<file path="src/rtl/uart_core.sv">
// rtl/uart_core.sv - full-duplex UART with oversampled RX, TX/RX FIFOs and CTS/RTS
//   i_clk, i_rst            clock, synchronous active-high reset
//   o_baud_clk              oversample tick strobe (one i_clk cycle every Div cycles)
//   i_ctrl                  reserved, ignored
//   o_status                {rx_busy, tx_busy, framing_err, rx_overrun, rx_empty, rx_full, tx_empty, tx_full}
//   i_tx_data/i_tx_req/o_tx_rdy   TX FIFO write side
//   o_rx_data/i_rx_req/o_rx_rdy   RX FIFO read side, first-word fall-through
//   i_rx, o_tx              serial line
//   i_cts, o_rts            flow control
`timescale 1ns/1ps

module uart_fifo #(
  parameter int Width = 8,
  parameter int Depth = 8
) (
  input  logic             i_clk,
  input  logic             i_rst,
  input  logic             i_wr,
  input  logic [Width-1:0] i_wdata,
  input  logic             i_rd,
  output logic [Width-1:0] o_rdata,
  output logic             o_full,
  output logic             o_empty
);
  localparam int PtrW = (Depth > 1) ? $clog2(Depth) : 1;
  localparam int CntW = $clog2(Depth + 1);
  localparam logic [CntW-1:0] CntFull = CntW'(Depth);

  logic [Width-1:0] r_mem [Depth];
  logic [PtrW-1:0]  r_wr_ptr;
  logic [PtrW-1:0]  r_rd_ptr;
  logic [CntW-1:0]  r_count;
  logic             w_do_wr;
  logic             w_do_rd;

  assign o_full  = (r_count == CntFull);
  assign o_empty = (r_count == '0);
  assign w_do_wr = i_wr && !o_full;
  assign w_do_rd = i_rd && !o_empty;
  // Masked while empty so the head reads as zero out of reset.
  assign o_rdata = o_empty ? '0 : r_mem[r_rd_ptr];

  always_ff @(posedge i_clk) begin
    if (w_do_wr) r_mem[r_wr_ptr] <= i_wdata;
  end

  always_ff @(posedge i_clk) begin
    if (i_rst) begin
      r_wr_ptr <= '0;
      r_rd_ptr <= '0;
      r_count  <= '0;
    end else begin
      if (w_do_wr) r_wr_ptr <= r_wr_ptr + 1'b1;
      if (w_do_rd) r_rd_ptr <= r_rd_ptr + 1'b1;
      case ({w_do_wr, w_do_rd})
        2'b10:   r_count <= r_count + 1'b1;
        2'b01:   r_count <= r_count - 1'b1;
        default: r_count <= r_count;
      endcase
    end
  end
endmodule

module uart_core #(
  parameter int DataLength      = 8,
  parameter int FifoDepth       = 8,
  parameter int OverSample      = 8,
  parameter int BaudRate        = 115200,
  parameter int SystemClockFreq = 50_000_000,
  parameter int FlowControl     = 1
) (
  input  logic                  i_clk,
  input  logic                  i_rst,
  output logic                  o_baud_clk,
  input  logic [7:0]            i_ctrl,
  output logic [7:0]            o_status,
  input  logic [DataLength-1:0] i_tx_data,
  input  logic                  i_tx_req,
  output logic                  o_tx_rdy,
  output logic [DataLength-1:0] o_rx_data,
  input  logic                  i_rx_req,
  output logic                  o_rx_rdy,
  input  logic                  i_rx,
  output logic                  o_tx,
  input  logic                  i_cts,
  output logic                  o_rts
);
  localparam int Div   = (SystemClockFreq + (BaudRate * OverSample) / 2) / (BaudRate * OverSample);
  localparam int DivW  = $clog2(Div + 1);
  localparam int TickW = $clog2(OverSample);
  localparam int IdxW  = (DataLength > 1) ? $clog2(DataLength) : 1;
  localparam logic [DivW-1:0]  DivLast  = DivW'(Div - 1);
  localparam logic [TickW-1:0] BitLast  = TickW'(OverSample - 1);
  localparam logic [TickW-1:0] HalfLast = TickW'(OverSample / 2 - 1);
  localparam logic [IdxW-1:0]  IdxLast  = IdxW'(DataLength - 1);

  typedef enum logic [1:0] {TX_IDLE, TX_START, TX_DATA, TX_STOP} tx_state_t;
  typedef enum logic [1:0] {RX_IDLE, RX_START, RX_DATA, RX_STOP} rx_state_t;

  logic                  w_unused_ctrl;
  logic [DivW-1:0]       r_div_cnt;
  logic                  w_tick;
  logic [1:0]            r_rx_sync;
  logic [1:0]            r_cts_sync;
  logic                  w_rx_s;
  logic                  w_cts_ok;
  logic [DataLength-1:0] w_txf_head;
  logic                  w_txf_full, w_txf_empty, w_rxf_full, w_rxf_empty;
  tx_state_t             r_tx_state, w_tx_next;
  logic [TickW-1:0]      r_tx_cnt;
  logic [IdxW-1:0]       r_tx_idx;
  logic [DataLength-1:0] r_tx_shift;
  logic                  w_tx_pop, w_tx_wrap, w_tx_out, r_tx_out;
  rx_state_t             r_rx_state, w_rx_next;
  logic [TickW-1:0]      r_rx_cnt;
  logic [IdxW-1:0]       r_rx_idx;
  logic [DataLength-1:0] r_rx_shift;
  logic                  w_rx_wrap, w_rx_push, w_set_ovr, w_set_fe;
  logic                  r_rx_overrun, r_framing_err, r_rts;

  assign w_unused_ctrl = ^i_ctrl;

  assign w_tick     = (r_div_cnt == DivLast);
  assign o_baud_clk = w_tick;

  always_ff @(posedge i_clk) begin
    if (i_rst || w_tick) r_div_cnt <= '0;
    else                 r_div_cnt <= r_div_cnt + 1'b1;
  end

  always_ff @(posedge i_clk) begin
    if (i_rst) begin
      r_rx_sync  <= 2'b11;
      r_cts_sync <= 2'b00;
    end else begin
      r_rx_sync  <= {r_rx_sync[0], i_rx};
      r_cts_sync <= {r_cts_sync[0], i_cts};
    end
  end
  assign w_rx_s   = r_rx_sync[1];
  assign w_cts_ok = (FlowControl == 0) || r_cts_sync[1];

  uart_fifo #(.Width(DataLength), .Depth(FifoDepth)) u_tx_fifo (
    .i_clk(i_clk), .i_rst(i_rst), .i_wr(i_tx_req), .i_wdata(i_tx_data), .i_rd(w_tx_pop),
    .o_rdata(w_txf_head), .o_full(w_txf_full), .o_empty(w_txf_empty));

  uart_fifo #(.Width(DataLength), .Depth(FifoDepth)) u_rx_fifo (
    .i_clk(i_clk), .i_rst(i_rst), .i_wr(w_rx_push), .i_wdata(r_rx_shift), .i_rd(i_rx_req),
    .o_rdata(o_rx_data), .o_full(w_rxf_full), .o_empty(w_rxf_empty));

  assign o_tx_rdy = !w_txf_full;
  assign o_rx_rdy = !w_rxf_empty;

  // ---------------- transmitter ----------------
  assign w_tx_wrap = w_tick && (r_tx_cnt == BitLast);

  always_comb begin
    w_tx_next = r_tx_state;
    w_tx_pop  = 1'b0;
    case (r_tx_state)
      TX_IDLE:  if (w_tick && !w_txf_empty && w_cts_ok) begin
                  w_tx_next = TX_START;
                  w_tx_pop  = 1'b1;
                end
      TX_START: if (w_tx_wrap) w_tx_next = TX_DATA;
      TX_DATA:  if (w_tx_wrap && r_tx_idx == IdxLast) w_tx_next = TX_STOP;
      TX_STOP:  if (w_tx_wrap) w_tx_next = TX_IDLE;
      default:  w_tx_next = TX_IDLE;
    endcase
  end

  // The line level is registered from the next state so o_tx changes
  // exactly with the state register and never glitches on decode.
  always_comb begin
    w_tx_out = 1'b1;
    case (w_tx_next)
      TX_START: w_tx_out = 1'b0;
      TX_DATA:  w_tx_out = (r_tx_state == TX_DATA && w_tx_wrap) ? r_tx_shift[1] : r_tx_shift[0];
      default:  w_tx_out = 1'b1;
    endcase
  end

  always_ff @(posedge i_clk) begin
    if (i_rst) begin
      r_tx_state <= TX_IDLE;
      r_tx_out   <= 1'b1;
    end else begin
      r_tx_state <= w_tx_next;
      r_tx_out   <= w_tx_out;
    end
  end
  assign o_tx = r_tx_out;

  always_ff @(posedge i_clk) begin
    if (i_rst) begin
      r_tx_cnt   <= '0;
      r_tx_idx   <= '0;
      r_tx_shift <= '0;
    end else if (w_tx_pop) begin
      r_tx_cnt   <= '0;
      r_tx_idx   <= '0;
      r_tx_shift <= w_txf_head;
    end else if (r_tx_state != TX_IDLE && w_tick) begin
      if (w_tx_wrap) begin
        r_tx_cnt <= '0;
        if (r_tx_state == TX_DATA) begin
          r_tx_shift <= r_tx_shift >> 1;
          r_tx_idx   <= r_tx_idx + 1'b1;
        end
      end else begin
        r_tx_cnt <= r_tx_cnt + 1'b1;
      end
    end
  end

  // ---------------- receiver ----------------
  // START only waits half a bit so every later sample lands mid-bit.
  assign w_rx_wrap = w_tick && (r_rx_cnt == ((r_rx_state == RX_START) ? HalfLast : BitLast));

  always_comb begin
    w_rx_next = r_rx_state;
    w_rx_push = 1'b0;
    w_set_ovr = 1'b0;
    w_set_fe  = 1'b0;
    case (r_rx_state)
      RX_IDLE:  if (w_tick && !w_rx_s) w_rx_next = RX_START;
      RX_START: if (w_rx_wrap) w_rx_next = w_rx_s ? RX_IDLE : RX_DATA;
      RX_DATA:  if (w_rx_wrap && r_rx_idx == IdxLast) w_rx_next = RX_STOP;
      RX_STOP:  if (w_rx_wrap) begin
                  w_rx_next = RX_IDLE;
                  if (!w_rx_s)        w_set_fe  = 1'b1;
                  else if (w_rxf_full) w_set_ovr = 1'b1;
                  else                w_rx_push = 1'b1;
                end
      default:  w_rx_next = RX_IDLE;
    endcase
  end

  always_ff @(posedge i_clk) begin
    if (i_rst) r_rx_state <= RX_IDLE;
    else       r_rx_state <= w_rx_next;
  end

  always_ff @(posedge i_clk) begin
    if (i_rst) begin
      r_rx_cnt   <= '0;
      r_rx_idx   <= '0;
      r_rx_shift <= '0;
    end else if (r_rx_state == RX_IDLE) begin
      r_rx_cnt <= '0;
      r_rx_idx <= '0;
    end else if (w_tick) begin
      if (w_rx_wrap) begin
        r_rx_cnt <= '0;
        if (r_rx_state == RX_DATA) begin
          r_rx_shift <= {w_rx_s, r_rx_shift[DataLength-1:1]};
          r_rx_idx   <= r_rx_idx + 1'b1;
        end
      end else begin
        r_rx_cnt <= r_rx_cnt + 1'b1;
      end
    end
  end

  // ---------------- status / flow control ----------------
  always_ff @(posedge i_clk) begin
    if (i_rst) begin
      r_rx_overrun  <= 1'b0;
      r_framing_err <= 1'b0;
      r_rts         <= 1'b0;
    end else begin
      if (w_set_ovr) r_rx_overrun  <= 1'b1;
      if (w_set_fe)  r_framing_err <= 1'b1;
      r_rts <= (FlowControl != 0) ? !w_rxf_full : 1'b1;
    end
  end
  assign o_rts = r_rts;

  assign o_status = {r_rx_state != RX_IDLE, r_tx_state != TX_IDLE, r_framing_err, r_rx_overrun,
                     w_rxf_empty, w_rxf_full, w_txf_empty, w_txf_full};
endmodule

</file>
<file path="config.mk">
export PLATFORM = ihp-sg13g2
export DESIGN_NAME = uart_core
export DESIGN_NICKNAME = d
export VERILOG_FILES = /design/src/rtl/uart_core.sv
export SDC_FILE = /design/constraint.sdc
export NUM_CORES = 1
export LEC_CHECK = 0
export ABC_AREA = 1
export CORE_MARGIN = 22
export CORE_UTILIZATION = 60
export DETAILED_ROUTE_END_ITERATION = 10
export DONT_BUFFER_PORTS = 1
export PLACE_DENSITY = 0.86
export SYNTH_ARGS = -nofsm -noshare
export SYNTH_HDL_FRONTEND = slang
export SYNTH_SLANG_ARGS = --single-unit
</file>
<file path="constraint.sdc">
create_clock -name i_clk -period 2.83 [get_ports i_clk]
set_input_delay 0.4245 -clock i_clk [delete_from_list [all_inputs] [get_ports i_clk]]
set_output_delay 0.4245 -clock i_clk [all_outputs]
set_load 0.05 [all_outputs]
</file>
==> metrics.json, run 1 <==
{
  "timing": {
    "max_slew.worst_pin.slew_ns": 0.523,
    "final.period_utilization_pct": 77.4,
    "setup_viols_final": 0,
    "min_period_ns": 2.19,
    "rsz0062_at_grt": "false",
    "final_hold_viol_count": 0,
    "setup_tns_ns": 0,
    "fanout_violations": 1,
    "clock-skew-final_ns": 0.00923,
    "maxClockFrequency_ghz": 0.457,
    "timing.slew.headroom_pct": 79.1,
    "report.final.slew_viol_count": 0
  },
  "synth": {
    "yosys.area_share.simple_pct": 17.2,
    "ys_types": 28,
    "syn_area_um2": 17100,
    "synth.top_cell.area_share_pct": 57.2,
    "synth_comb_area_leader": "compound AO/OA/AOI/OAI gates",
    "synth_top_cells_by_area": "sg13g2_dfrbpq_1 (57%), sg13g2_o21ai_1 (10%), sg13g2_a21oi_1 (6.3%), sg13g2_nand2_1 (5.9%), sg13g2_inv_1 (3.9%)",
    "synth.yosys.warnings": 1,
    "most_instantiated_library_cell_after_synthesis": "sg13g2_dfrbpq_1",
    "post_synth.cell_area_avg_um2": 15.9,
    "synthFlopType": "sg13g2_dfrbpq_1",
    "seq_area_frac_synth_pct": 57.2,
    "synth.mux.area_fraction_pct": 0.848,
    "post_synth_inst_count": 1080,
    "synth_compound_area_share_pct": 17.2,
    "synth.ff_latch_count": 200,
    "synth-xor-area-share_pct": 0.424,
    "synth_largest_area_cell": "sg13g2_dfrbpq_1",
    "synth.top_cells.by_count": "sg13g2_dfrbpq_1 (200), sg13g2_o21ai_1 (194), sg13g2_nand2_1 (140)"
  },
  "finish": {
    "finalCoreUtilization_pct": 72.0,
    "num-nets-final": 1370,
    "final_cell_area_um2": 20200,
    "insertedDiodeCount": 0,
    "layout-area-overhead-vs-synth_pct": 17.8,
    "final.fill_count": 1239,
    "post_route_cells_drive_above_1_share_pct": 5.98,
    "final-instance-count-excl-fill": 1354
  },
  "setup_path": {
    "crit_path_end_kind": "output port",
    "path_max_fanout": 8,
    "worst-path-buf-inv": 3,
    "critical_path.cell_chain": "buf_1 > buf_1 > buf_1 > mux2_1 > a22oi_1 > a21oi_1",
    "cp.required_ns": 2.41,
    "cp_slowest_cell": "sg13g2_a21oi_1",
    "rr_endpoint": "u_tx_fifo.r_mem[4][2]$_DFFE_PP_",
    "reg2reg_setup_slack_ns": 0.78,
    "crit-reg2reg-launch": "u_tx_fifo.r_count[1]$_SDFFE_PP0P_",
    "critPathMaxStageDelay_ns": 0.43,
    "cp-start-kind": "flip-flop",
    "timing.critical_path.arrival_ns": 1.77,
    "timing.critical_path.mode_cell": "sg13g2_buf_1",
    "cp_top_family": "buffers and inverters",
    "path_class": "flip-flop to output port",
    "number_of_cells_on_the_worst_reg_to_reg_path": 13
  },
  "cts": {
    "hold_buffers": 0,
    "cts.htree.levels": 5,
    "maximum_buffer_depth_of_the_clock_tree": 3,
    "root_buffer": "sg13g2_buf_8",
    "cts_num_sinks": 200,
    "post_cts_resized": 0,
    "postCtsSetupRepairBufs": 0,
    "cts_buffers": 49,
    "worst_skew_pair.late_latency_ns": 0.37,
    "worst_path_clk_slew_ns": 0.03,
    "tritoncts": "done"
  },
  "min_path": {
    "worstHoldPathType": "input port to flip-flop",
    "whs_path_depth": 1,
    "hold-path-endpoint": "r_cts_sync[0]$_SDFF_PP0_",
    "min_from": "i_rst"
  },
  "power": {
    "p_int_mw": 6.02,
    "finalPower_mw": 7.44,
    "switching_component_of_the_power_mw": 1.42,
    "share_clk_of_total_power_pct": 34.0,
    "comb_power_share_pct": 9.0,
    "leakage_nw": 610,
    "seqPwrFrac_pct": 57.0,
    "swShare_pct": 19.0,
    "peakVddDrop_mv": 3.76,
    "pwr_density_cell_nw_per_um2": 369
  },
  "outcome": {
    "violations": "max-fanout violations",
    "outcome": "finished with violations"
  },
  "die": {
    "floorplan.die.width_um": 213,
    "n_tap_cell": 0,
    "core_area_um2": 28000,
    "std_cell_rows": 44,
    "effective_utilization_at_floorplan_pct": 61.1,
    "die_area_um2": 45300,
    "dieHeight_um": 213,
    "io-pin-count": 43
  },
  "grt": {
    "first_global_vias": 7571,
    "wire_length_of_the_first_global_routing_pass_um": 47200,
    "track_usage_pct": 8.71,
    "overflow": 0,
    "pin_count_of_the_biggest_net_entering_global_routing": 23,
    "grt_antenna_before_repair": 0
  },
  "route": {
    "drt_iter0_markers": 417,
    "ant_nets": 0,
    "via_count": 7807,
    "drt_wl_total_um": 28600,
    "detail_route.first_pass.iterations": 4,
    "post_drt_via_cell_ratio": 5.77,
    "route.detailed.drc": 0,
    "avgRoutedWirePerCell_um": 21.1
  },
  "place": {
    "placedInstanceArea_um2": 18600,
    "port-buffer-count": 0,
    "finalWeightedCongestion": 0.477,
    "place.detailed.hpwl_um": 20900,
    "placed_cell_count": 1297
  },
  "job": {
    "maxCapViolCount": 0
  }
}
==> flip-flops by register name, summed over array words and instances (netlist names), named ones only <==
| signal | flops |
|---|---|
| u_rx_fifo.r_mem | 64 |
| u_tx_fifo.r_mem | 64 |
| r_rx_shift | 8 |
| r_tx_shift | 8 |
| r_div_cnt | 6 |
| u_rx_fifo.r_count | 4 |
| u_tx_fifo.r_count | 4 |
| r_rx_cnt | 3 |
| r_rx_idx | 3 |
| r_tx_cnt | 3 |
| r_tx_idx | 3 |
| u_rx_fifo.r_rd_ptr | 3 |
| u_rx_fifo.r_wr_ptr | 3 |
| u_tx_fifo.r_rd_ptr | 3 |
| u_tx_fifo.r_wr_ptr | 3 |
| r_cts_sync | 2 |
| r_rx_state | 2 |
| r_rx_sync | 2 |
| r_tx_state | 2 |
| o_rts | 1 |
| o_tx | 1 |
| r_framing_err | 1 |
| r_rx_overrun | 1 |
==> power groups by stage <==
stage | registers [mW] | logic (mW) | clock network (mW)
2_1_floorplan | 4.24 | 0.541 | 0
6_report | 4.24 | 0.670 | 2.53
5_1_grt | 4.25 | 0.751 | 2.67
3_5_place_dp | 4.27 | 0.654 | 0
3_3_place_gp | 4.26 | 0.626 | 0
4_1_cts | 4.24 | 0.664 | 2.55
==> how the worst max path moves through the flow <==
stage	from	endpoint	slack, ns	cells past startpoint
after floorplan	u_rx_fifo.r_count[0]$_SDFFE_PP0P_	o_rx_data[0]	1.27	7
after global placement	u_tx_fifo.r_count[1]$_SDFFE_PP0P_	u_tx_fifo.r_mem[6][3]$_DFFE_PP_	0.82	13
after detailed placement	u_tx_fifo.r_count[1]$_SDFFE_PP0P_	u_tx_fifo.r_mem[6][6]$_DFFE_PP_	0.77	13
after CTS	flip-flop	o_rx_data[5]	0.63	6
after global routing	flip-flop	o_rx_data[5]	0.53	7
final	flip-flop	o_rx_data[5]	0.64	6
==> final cells by class <==
cell class	instances	area (um2)	share of cell area, %
clock buffer	49	1500	7.46
clock inverter	8	43.5	0.216
inverter	126	697	3.45
timing repair buffer	79	575	2.85
multi-input combinational	692	6100	30.2
tie	200	1450	7.20
sequential	200	9800	48.6
==> cell families (layout without fill, tap and decap cells) <==
kind of cell	Yosys count	in the layout
AND/OR/NAND/NOR	357	357
AO/OA/AOI/OAI	322	322
flip-flops	200	200
buffers and inverters	187	262
multiplexers	8	8
XOR/XNOR	5	5
other	1	200
==> layer usage <==
layer   global-route usage, %  vias up  routed length, um
Metal4                  0.148        0               1330
Metal2                   24.2     3490              16100
Metal3                   12.0      260              11100
Metal1                      -     4057                  -
Metal5                      0        -                  0
==> cell usage in the layout (no fill, tap or decap), drive strengths merged, types with 14 or more instances in the layout <==
master / n
o21ai: 194
nand3: 39
inv: 134
dfrbpq: 200
nor3: 36
tiehi: 200
a21oi: 118
nor2b: 14
nand2: 152
buf: 128
nor2: 93
==> per-stage QoR <==
| stage | hold WS, ns | setup slack, ns |
|---|---|---|
| 2_1_floorplan | 0.246 | 1.27 |
| 3_3_place_gp | 0.246 | 0.816 |
| 3_5_place_dp | 0.247 | 0.767 |
| 4_1_cts | 0.0938 | 0.629 |
| 5_1_grt | 0.0770 | 0.531 |
| 6_report | 0.106 | 0.640 |
Power figures use the tool's default switching activity.
==> inputs of run 2 (changes only) <==
- ABC_AREA: 1 -> 0
- clock period: 2.83 -> 2.1 ns (I/O delays scaled with it)
==> metrics.json, run 2 <==
{
  "setup_path": {
    "reg2reg_setup_slack": {"value": 0.37, "unit": "ns", "change": "-0.41 ns"},
    "path_class": "flip-flop to output port",
    "cp-start-kind": "flip-flop",
    "path_max_fanout": {"value": 7, "change": "-1"},
    "cp.required": {"value": 1.78, "unit": "ns", "change": "-0.63 ns"},
    "crit-reg2reg-launch": "r_div_cnt[5]$_SDFF_PP0_",
    "rr_endpoint": "u_rx_fifo.r_mem[3][0]$_DFFE_PP_",
    "number_of_cells_on_the_worst_reg_to_reg_path": {"value": 6, "change": "-7"},
    "timing.critical_path.arrival": {"value": 1.53, "unit": "ns", "change": "-0.24 ns"},
    "crit_path_end_kind": "output port"
  },
  "grt": {
    "pin_count_of_the_biggest_net_entering_global_routing": {"value": 58, "change": "+150%"},
    "first_global_vias": {"value": 6358, "change": "-16%"},
    "grt_antenna_before_repair": {"value": 0, "change": "unchanged"},
    "track_usage": {"value": 7.97, "unit": "%", "change": "-0.75 points"},
    "wire_length_of_the_first_global_routing_pass": {"value": 42600, "unit": "um", "change": "-9.9%"},
    "overflow": {"value": 0, "change": "unchanged"}
  },
  "die": {
    "std_cell_rows": {"value": 45, "change": "+2.3%"},
    "floorplan.die.width": {"value": 215, "unit": "um", "change": "+1.0%"},
    "dieHeight": {"value": 215, "unit": "um", "change": "+1.0%"},
    "io-pin-count": {"value": 43, "change": "unchanged"},
    "n_tap_cell": {"value": 0, "change": "unchanged"},
    "core_area": {"value": 29100, "unit": "um2", "change": "+3.7%"},
    "die_area": {"value": 46300, "unit": "um2", "change": "+2.1%"},
    "effective_utilization_at_floorplan": {"value": 60.5, "unit": "%", "change": "-0.64 points"}
  },
  "timing": {
    "max_slew.worst_pin.slew": {"value": 0.614, "unit": "ns", "change": "+0.0909 ns"},
    "setup_viols_final": {"value": 0, "change": "unchanged"},
    "clock-skew-final": {"value": 0.00930, "unit": "ns", "change": "+0.0000646 ns"},
    "fanout_violations": {"value": 1, "change": "unchanged"},
    "maxClockFrequency_ghz": 0.542,
    "rsz0062_at_grt": "false",
    "timing.slew.headroom": {"value": 75.5, "unit": "%", "change": "-3.6 points"},
    "final_hold_viol_count": {"value": 0, "change": "unchanged"},
    "min_period_ns": 1.85,
    "setup_tns": {"value": 0, "unit": "ns", "change": "unchanged"},
    "report.final.slew_viol_count": {"value": 0, "change": "unchanged"},
    "timing.hold.ws": {"value": 0.00686, "unit": "ns", "change": "-0.0991 ns"},
    "final.period_utilization_pct": 87.9
  },
  "cts": {
    "maximum_buffer_depth_of_the_clock_tree": {"value": 3, "change": "unchanged"},
    "root_buffer": "sg13g2_buf_8",
    "cts_buffers": {"value": 49, "change": "unchanged"},
    "worst_skew_pair.late_latency": {"value": 0.38, "unit": "ns", "change": "about the same"},
    "cts_num_sinks": {"value": 200, "change": "unchanged"},
    "worst_path_clk_slew": {"value": 0.03, "unit": "ns", "change": "about the same"},
    "post_cts_resized": {"value": 0, "change": "unchanged"},
    "cts.htree.levels": {"value": 5, "change": "unchanged"},
    "tritoncts": "done",
    "postCtsSetupRepairBufs": {"value": 0, "change": "unchanged"}
  },
  "route": {
    "route.detailed.drc": {"value": 0, "change": "unchanged"},
    "drt_wl_total": {"value": 26600, "unit": "um", "change": "-7.0%"},
    "ant_nets": {"value": 0, "change": "unchanged"},
    "detail_route.first_pass.iterations": {"value": 4, "change": "unchanged"},
    "via_count": {"value": 5981, "change": "-23%"},
    "drt_iter0_markers": {"value": 257, "change": "-38%"},
    "post_drt_via_cell_ratio": {"value": 5.89, "change": "+2.1%"},
    "avgRoutedWirePerCell": {"value": 26.2, "unit": "um", "change": "+24%"}
  },
  "synth": {
    "synth_top_cells_by_area": "sg13g2_dfrbpq_1 (56%), sg13g2_mux2_1 (15%), sg13g2_mux4_1 (6.9%), sg13g2_a21oi_1 (2.0%), sg13g2_buf_1 (1.9%)",
    "synth_largest_area_cell": "sg13g2_dfrbpq_1",
    "synth.yosys.warnings": {"value": 1, "change": "unchanged"},
    "seq_area_frac_synth": {"value": 55.7, "unit": "%", "change": "-1.5 points"},
    "most_instantiated_library_cell_after_synthesis": "sg13g2_dfrbpq_1",
    "synthFlopType": "sg13g2_dfrbpq_1",
    "ys_types": {"value": 38, "change": "+36%"},
    "synth.ff_latch_count": {"value": 200, "change": "unchanged"},
    "syn_area": {"value": 17600, "unit": "um2", "change": "+2.6%"},
    "synth.top_cell.area_share": {"value": 55.7, "unit": "%", "change": "-1.5 points"},
    "post_synth.cell_area_avg": {"value": 22.3, "unit": "um2", "change": "+40%"},
    "synth.top_cells.by_count": "sg13g2_dfrbpq_1 (200), sg13g2_mux2_1 (143), sg13g2_buf_1 (47)",
    "post_synth_inst_count": {"value": 789, "change": "-27%"}
  },
  "place": {
    "port-buffer-count": {"value": 0, "change": "unchanged"},
    "finalWeightedCongestion": {"value": 0.472, "change": "-1.0%"},
    "place.detailed.hpwl": {"value": 18400, "unit": "um", "change": "-12%"}
  },
  "finish": {
    "num-nets-final": {"value": 1032, "change": "-25%"},
    "layout-area-overhead-vs-synth_pct": 14.5,
    "layout.cells.most_common_list": "sg13g2_dfrbpq_1 (200), sg13g2_tiehi (200), sg13g2_mux2_1 (143), sg13g2_buf_1 (53), sg13g2_nor2_1 (45)",
    "final.fill_count": {"value": 1167, "change": "-5.8%"},
    "insertedDiodeCount": {"value": 0, "change": "unchanged"},
    "post_route_cells_drive_above_1_share": {"value": 6.20, "unit": "%", "change": "+0.22 points"},
    "top_regs": "u_rx_fifo.r_mem: 64 flops, u_tx_fifo.r_mem: 64 flops"
  },
  "power": {
    "peakVddDrop": {"value": 3.57, "unit": "mV", "change": "-5.0%"},
    "pwr_density_cell": {"value": 485, "unit": "nW/um2", "change": "+32%"},
    "leakage": {"value": 705, "unit": "nW", "change": "+16%"}
  },
  "outcome": {
    "violations": "max-fanout violations",
    "outcome": "finished with violations"
  },
  "min_path": {
    "min_from": "i_rst",
    "hold-path-endpoint": "r_div_cnt[0]$_SDFF_PP0_",
    "whs_path_depth": {"value": 1, "change": "unchanged"},
    "worstHoldPathType": "input port to flip-flop"
  },
  "job": {
    "maxCapViolCount": {"value": 0, "change": "unchanged"}
  }
}
[run 2: critical path, stage by stage (launching register included)]
cell and delay, ns:
sg13g2_dfrbpq_1 0.26, sg13g2_buf_2 0.25, sg13g2_mux4_1 0.22, sg13g2_nand2b_1 0.06, sg13g2_a21oi_1 0.11, sg13g2_buf_1 0.25
[run 2: cell type report]
cell class | instances | area [um2] | area share, %
Inverter | 27 | 151 | 0.748
Tie cell | 200 | 1450 | 7.21
Sequential cell | 200 | 9800 | 48.7
Clock inverter | 8 | 43.5 | 0.216
Timing Repair Buffer | 58 | 445 | 2.21
Multi-Input combinational cell | 474 | 6730 | 33.4
Clock buffer | 49 | 1500 | 7.48
[run 2: metrics by stage]
stage	cell area (um2)	setup slack [ns]	std cells	total power [mW]	util, %
floorplan	19000	0.629	988	6.25	-
global placement	18500	0.447	956	6.33	63.8
detailed placement	18500	0.369	956	6.36	63.8
CTS	20100	0.245	1014	9.78	69.1
global route	20100	0.165	1016	10.0	69.2
finish	20100	0.254	1016	9.76	69.2
[run 2: kinds of logic (layout without fill, tap and decap cells)]
kind of cell	count (synthesis)	in the layout	share of synthesized area [%]
simple gates	209	209	10.7
xor+xnor	29	29	2.39
flops	200	200	55.7
mux	175	175	21.7
compound gates	61	61	3.51
buf+inv	114	142	5.94
other cells	1	200	0.0413
[run 2: where the power goes]
| group | internal, mW | total (mW) | switching, mW |
|---|---|---|---|
| clock network | 2.27 | 3.42 | 1.15 |
| registers | 5.52 | 5.64 | 0.125 |
| logic | 0.351 | 0.698 | 0.347 |
| total | 8.14 | 9.76 | 1.62 |
[run 2: how the worst max path moves through the flow]
stage,startpoint,slack (ns),cells after the start,end
CTS,flip-flop,0.25,5,o_rx_data[7]
detailed placement,r_div_cnt[5]$_SDFF_PP0_,0.37,6,u_rx_fifo.r_mem[3][0]$_DFFE_PP_
global route,u_rx_fifo.r_count[3]$_SDFFE_PP0P_,0.17,5,o_rx_data[7]
finish,flip-flop,0.25,5,o_rx_data[7]
floorplan,flip-flop,0.63,5,o_rx_data[1]
global placement,r_div_cnt[5]$_SDFF_PP0_,0.45,5,u_rx_fifo.r_mem[1][4]$_DFFE_PP_
[run 2: routing by layer]
layer | vias up | GRT usage, % | part of all wire (%) | wire length (um)
Metal5 | - | 0 | 0.045 | 12
Metal4 | 2 | 0.224 | 1.9 | 492
Metal3 | 85 | 11.5 | 41 | 10900
Metal2 | 2705 | 21.3 | 57 | 15200
Metal1 | 3189 | - | - | -
[run 2: repair_timing]
| action | in CTS | in global routing |
|---|---|---|
| endpoints found under the setup margin | 0 | 0 |
| hold endpoints to repair | 11 | 1 |
| hold buffers | 1 | 1 |
